### config.mk
export PLATFORM = asap7
export DESIGN_NAME = main_mem_arbiter
export DESIGN_NICKNAME = d
export VERILOG_FILES = /design/src/rtl/main_mem_arbiter_pkg.sv /design/src/rtl/main_mem_arbiter_rr_arbiter.sv /design/src/rtl/main_mem_arbiter.sv
export SDC_FILE = /design/constraint.sdc
export NUM_CORES = 1
export LEC_CHECK = 0
export BUFFER_PORTS_ARGS = -buffer_cell BUFx4_ASAP7_75t_R
export CORE_UTILIZATION = 33
export CORNER = BC
export CTS_BUF_LIST = BUFx4_ASAP7_75t_R BUFx8_ASAP7_75t_R
export CTS_CLUSTER_DIAMETER = 8
export DETAILED_ROUTE_END_ITERATION = 8
export GPL_ROUTABILITY_DRIVEN = 0
export HOLD_SLACK_MARGIN = 8.0
export MAX_ROUTING_LAYER = M5
export PLACE_DENSITY_LB_ADDON = 0.12
export SYNTH_ARGS = -nofsm -noshare
export SYNTH_HDL_FRONTEND = slang
export SYNTH_SLANG_ARGS = --single-unit
### constraint.sdc
# times in ps, capacitances in fF
create_clock -name clk -period 220 [get_ports clk]
set_clock_uncertainty 10 [all_clocks]
set_input_delay 11 -clock clk [delete_from_list [all_inputs] [get_ports clk]]
set_output_delay 11 -clock clk [all_outputs]
set_load 3 [all_outputs]
### src/rtl/main_mem_arbiter_pkg.sv
// Shared definitions for the main-memory arbiter: default geometry, owner encoding
// and the round-robin pointer helper.
package main_mem_arbiter_pkg;

    localparam int DEF_NUM_CORES             = 3;
    localparam int DEF_MAIN_MEMORY_ADDR_BITS = 8;
    localparam int DATA_BITS                 = 32;

    // Who drove the memory port in the previous cycle; core k encodes as OWNER_CORE0 + k.
    typedef enum logic [3:0] {
        OWNER_NONE  = 4'd0,
        OWNER_HOST  = 4'd1,
        OWNER_CORE0 = 4'd2
    } owner_t;

    function automatic int rr_next(input int idx, input int n);
        return (idx + 1 >= n) ? 0 : idx + 1;
    endfunction

endpackage

### src/rtl/main_mem_arbiter_rr_arbiter.sv
// Combinational round-robin picker: first set request at or after ptr, wrapping at WIDTH-1.
module main_mem_arbiter_rr_arbiter #(
    parameter int WIDTH    = 3,
    parameter int IDX_BITS = (WIDTH > 1) ? $clog2(WIDTH) : 1
) (
    input  logic [WIDTH-1:0]    req,
    input  logic [IDX_BITS-1:0] ptr,
    output logic [WIDTH-1:0]    grant,
    output logic [IDX_BITS-1:0] grant_idx,
    output logic                grant_valid
);

    always_comb begin
        // NOTE: every output gets a default before the search so no path leaves one unassigned (no latch).
        grant       = '0;
        grant_idx   = '0;
        grant_valid = 1'b0;
        for (int off = 0; off < WIDTH; off++) begin
            int idx;
            idx = int'(ptr) + off;
            if (idx >= WIDTH) begin
                idx = idx - WIDTH;
            end
            if (!grant_valid && req[idx]) begin
                grant[idx]  = 1'b1;
                grant_idx   = IDX_BITS'(idx);
                grant_valid = 1'b1;
            end
        end
    end

endmodule

### src/rtl/main_mem_arbiter.sv
// Shares one single-port synchronous main memory between the per-core memory
// controllers (round-robin) and a Wishbone slave port (throttled priority).
module main_mem_arbiter
    import main_mem_arbiter_pkg::*;
#(
    parameter int NUM_CORES             = DEF_NUM_CORES,
    parameter int MAIN_MEMORY_ADDR_BITS = DEF_MAIN_MEMORY_ADDR_BITS
) (
    input  logic                                       clk,
    input  logic                                       rst,

    input  logic [NUM_CORES-1:0]                       core_req,
    input  logic [NUM_CORES-1:0]                       core_we,
    input  logic [NUM_CORES*MAIN_MEMORY_ADDR_BITS-1:0] core_addr,
    input  logic [NUM_CORES*32-1:0]                    core_din,
    output logic [NUM_CORES-1:0]                       core_grant,
    output logic [31:0]                                core_dout,

    input  logic                                       wb_cyc_i,
    input  logic                                       wb_stb_i,
    input  logic                                       wb_we_i,
    input  logic [MAIN_MEMORY_ADDR_BITS-1:0]           wb_adr_i,
    input  logic [31:0]                                wb_dat_i,
    output logic                                       wb_ack_o,
    output logic [31:0]                                wb_dat_o,

    output logic                                       mem_en,
    output logic                                       mem_we,
    output logic [MAIN_MEMORY_ADDR_BITS-1:0]           mem_addr,
    output logic [31:0]                                mem_din,
    input  logic [31:0]                                mem_dout
);

    localparam int PTR_BITS = (NUM_CORES > 1) ? $clog2(NUM_CORES) : 1;
    localparam int AB       = MAIN_MEMORY_ADDR_BITS;

    logic [PTR_BITS-1:0]  rr_ptr;
    logic                 wb_block;
    owner_t               last_owner;

    logic [NUM_CORES-1:0] arb_grant;
    logic [PTR_BITS-1:0]  arb_idx;
    logic                 arb_valid;
    logic                 wb_win;
    logic                 core_win;

    main_mem_arbiter_rr_arbiter #(
        .WIDTH    (NUM_CORES),
        .IDX_BITS (PTR_BITS)
    ) u_rr (
        .req         (core_req),
        .ptr         (rr_ptr),
        .grant       (arb_grant),
        .grant_idx   (arb_idx),
        .grant_valid (arb_valid)
    );

    // An un-acked strobe wins unless it was just served and cores are still waiting.
    assign wb_win   = !rst && wb_cyc_i && wb_stb_i && !wb_ack_o && !(wb_block && |core_req);
    assign core_win = !rst && !wb_win && arb_valid;

    always_comb begin
        core_grant = '0;
        mem_en     = 1'b0;
        mem_we     = 1'b0;
        mem_addr   = '0;
        mem_din    = '0;
        if (wb_win) begin
            mem_en   = 1'b1;
            mem_we   = wb_we_i;
            mem_addr = wb_adr_i;
            mem_din  = wb_dat_i;
        end else if (core_win) begin
            core_grant = arb_grant;
            mem_en     = 1'b1;
            mem_we     = core_we[arb_idx];
            mem_addr   = core_addr[int'(arb_idx)*AB +: AB];
            mem_din    = core_din[int'(arb_idx)*32 +: 32];
        end
    end

    assign core_dout = mem_dout;
    // Host read data is only meaningful in the cycle after a host access, i.e. while ack is high.
    assign wb_dat_o  = (last_owner == OWNER_HOST) ? mem_dout : '0;

    always_ff @(posedge clk or posedge rst) begin
        if (rst) begin
            rr_ptr     <= '0;
            wb_ack_o   <= 1'b0;
            wb_block   <= 1'b0;
            last_owner <= OWNER_NONE;
        end else begin
            // NOTE: sequential state uses non-blocking assignments so every flop samples pre-edge values.
            wb_ack_o <= wb_win;
            if (wb_win) begin
                wb_block   <= 1'b1;
                last_owner <= OWNER_HOST;
            end else if (core_win) begin
                wb_block   <= 1'b0;
                rr_ptr     <= PTR_BITS'(rr_next(int'(arb_idx), NUM_CORES));
                last_owner <= owner_t'(4'(OWNER_CORE0) + 4'(arb_idx));
            end else begin
                if (core_req == '0) begin
                    wb_block <= 1'b0;
                end
                last_owner <= OWNER_NONE;
            end
        end
    end

endmodule
==> key figures <==
Clock tree
  • H-tree depth: 1
  • Max clock buf depth: 2
  • Root Driver: BUFx4
  • CTS sink cnt: 7
  • Clock Latency Late Sink: 34 ps
  • TritonCTS clock tree: built
  • Clock transition at path regs: roughly 10 ps
  • Total CTS buffers: 3

Place
  • Port Buffer Count: around 310
  • Placed instance count: ~590
  • DP Wirelength: 1200 µm

STA
  • RSZ-0062 raised after global routing: yes
  • Final setup vio count: 43
  • Final Hold Viols: 0
  • Post-layout min period: 254 ps
  • Final Max Slew Viols: 0
  • Worst-Margin Slew: around 54 ps
  • Final period util: 1.16
  • Fmax: 3930 MHz
  • Final worst slack: -34.3 ps
  • Max_slew headroom: 0.830

Drt
  • Routed vias/inst: between 6 and 7
  • Vias: between 4000 and 5000
  • Post-route ant nets: 0
  • Initial DRT Pass Iterations: 3
  • Remaining DRCs: 0
  • DRT iter0 DRCs: 65
  • Wire per inst: about 2.4 µm
  • Final wirelength: 1480 µm

Outcome
  • Status: complete, but fails checks
  • Failing checks: setup timing

Pwr
  • Worst VDD drop: around 2.9 mV
  • Static Leak: 0.0464 µW
  • Total Power: approximately 730 µW
  • PD cells: about 11000 nW/µm²

GRT
  • Vias in the first global route: between 3000 and 4000
  • Tot GR Track Use: 0.187
  • Gr ovfl total: 0
  • First-pass GRT wire length: approximately 2200 µm
  • Largest net degree at the start of global routing: 34

Die
  • Io pins: roughly 310
  • Chip width: roughly 11 µm
  • Initial Util: 0.336
  • Die Ht: around 11 µm
  • Die area: around 120 µm²
  • Row count: 33
  • Core ar.: 79.9 µm²

Worst setup path
  • Slowest cell on the critical path: DFFASRHQNx1
  • Critical path arrival: roughly 230 ps
  • Worst-path cell chain: BUFx3, BUFx6f, OAI21x1, AO22x2, AOI221x1, BUFx6f, BUFx6f, AO222x2, BUFx6f
  • Buf+Inv Stages, Crit Path: 5
  • Critical path type: reg -> out
  • Worst setup SP type: flop
  • Critical path's most frequent cell: BUFx6f
  • Setup crit end kind: output pin
  • Crit path max-delay family: buffers and inverters
  • Worst-path maximum fanout: 8
  • CP Data Required Time: just under 200 ps
  • CP max stage delay: 42 ps

Final layout
  • Fin cells: 616
  • ANT cells: 0
  • NumNets Final: around 750
  • Proportion of layout cells with a drive suffix above 1: 0.862
  • Syn-to-layout area delta: 137%

Synth
  • Mapped Cells: roughly 250
  • Register area share after synthesis: 0.0990
  • FF+latch count, synth: 7
  • Avg Cell Area, Syn: ~0.11 µm²
  • Post-Syn Area: 26.8 µm²
  • Post-synth cell types: 21
  • Synth warn: 1

Hold path
  • Hold Crit Class: in -> async

Job
  • Maxcap violations: 0
==> flip-flops by register name, summed over array words and instances, names as in the netlist <==
register    flops
wb_block        1
wb_ack_o        1
last_owner      3
rr_ptr          2
==> cell usage after synthesis <==
cell | count | area share
AOI221x1 | 2 | 0.015
OA21x2 | 1 | 0.0038
INVx1 | 5 | 0.0082
NOR2x1 | 3 | 0.0098
DFFASRHQNx1 | 7 | 0.099
AO21x1 | 45 | 0.15
INVx2 | 1 | 0.0022
AND3x1 | 2 | 0.0065
AO222x2 | 41 | 0.27
TIEHIx1 | 1 | 0.0016
OAI21x1 | 1 | 0.0044
AND4x1 | 1 | 0.0038
AOI21x1 | 1 | 0.0044
AO221x1 | 1 | 0.0054
AO22x1 | 1 | 0.0049
NAND2x1 | 1 | 0.0033
AND2x2 | 75 | 0.24
OR2x2 | 2 | 0.0065
BUFx3 | 2 | 0.0065
BUFx2 | 55 | 0.15
NOR3x1 | 1 | 0.0060
==> layout by cell type, fill, tap and decap left out, drive strengths merged <==
cell	netlist	routed
NOR3	1	1
INV	6	7
AOI221	2	2
AO22	1	1
AOI21	1	1
AND4	1	1
AO21	45	45
AND2	75	75
OA21	1	1
AND3	2	2
AO221	1	1
TIEHI	1	7
OR2	2	2
OAI21	1	1
AO222	41	41
NAND2	1	1
BUF	57	351
DFFASRHQN	7	7
NOR2	3	3
==> report_power, final <==
| part | switching, µW | internal, µW | total [µW] |
|---|---|---|---|
| Clock | 19.8 | 33.8 | 53.6 |
| Combinational | 227 | 401 | 627 |
| Sequential | 3.51 | 41.5 | 45.0 |
| Total | 250 | 476 | 726 |
==> layout make-up <==
| class | instances | area, µm² |
|---|---|---|
| Clock inverter | 1 | 0.0583 |
| Sequential cell | 7 | 2.65 |
| Fill cell | 405 | 16.4 |
| Timing Repair Buffer | 348 | 38.1 |
| Tie cell | 7 | 0.306 |
| Multi-Input combinational cell | 178 | 19.8 |
| Inverter | 6 | 0.292 |
| Clock buffer | 3 | 0.306 |
| Tap cell | 66 | 1.92 |
==> worst paths after layout <==
path	startpoint	end	slack, ps	cells after the start
min in group clk	core_req[2]	last_owner[2]$_DFF_PP0_	10	3
worst min register to register	wb_block$_DFFE_PP0P_	wb_block$_DFFE_PP0P_	52	2
worst max-delay path	rr_ptr[0]$_DFFE_PP0P_	mem_addr[1]	-34	9
worst max register to register	rr_ptr[0]$_DFFE_PP0P_	rr_ptr[0]$_DFFE_PP0P_	34	8
worst min-delay path	rst	rr_ptr[1]$_DFFE_PP0P_	9	5
max in group asynchronous	rst	last_owner[0]$_DFF_PP0_	177	5
==> routing by layer <==
layer / share of wire / GRT usage / vias up / wire length, µm
M1: - / - / 1505 / -
M2: 0.33 / 0.282 / 1896 / 482
M3: 0.41 / 0.255 / 443 / 604
M4: 0.15 / 0.0863 / 157 / 226
M5: 0.11 / 0.0889 / 0 / 169
M6: 0 / - / 0 / 0
M7: 0 / - / - / 0
==> through the flow <==
step,util,TNS [ps],hold WS (ps),setup WS [ps],instance area [µm²]
floorplan,-,0,-4.99,7.88,27.1
global placement,0.733,0,23.6,1.27,58.5
detailed placement,0.733,-0.699,23.7,-0.551,58.5
CTS,0.792,-1296,8.61,-32.4,63.3
global route,0.794,-1640,10.0,-41.2,63.5
finish,0.794,-1372,9.39,-34.3,63.5
==> tightest hold or removal path, delay by kind of cell <==
family / cells / cell delay [ps]
buf+inv: 5 / 64
==> what timing repair did <==
item | 4_1_cts | 5_1_grt
gates resized for setup | 111 | 3
setup endpoints to repair | 43 | 44
setup buffers | 9 | 0
pin swaps | 34 | 3
gates cloned | 7 | 0
hold buffers | 4 | 0
hold endpoints to repair | 8 | 0
==> cells by family after synthesis <==
kind of cell / Yosys count / synth area share
AOI/OAI and AO/OA: 93 / 0.452
buffers and inverters: 63 / 0.166
DFF: 7 / 0.0990
other: 1 / 0.00163
and+or+nand+nor: 85 / 0.281
No activity file was read; power rests on OpenSTA's default activity.
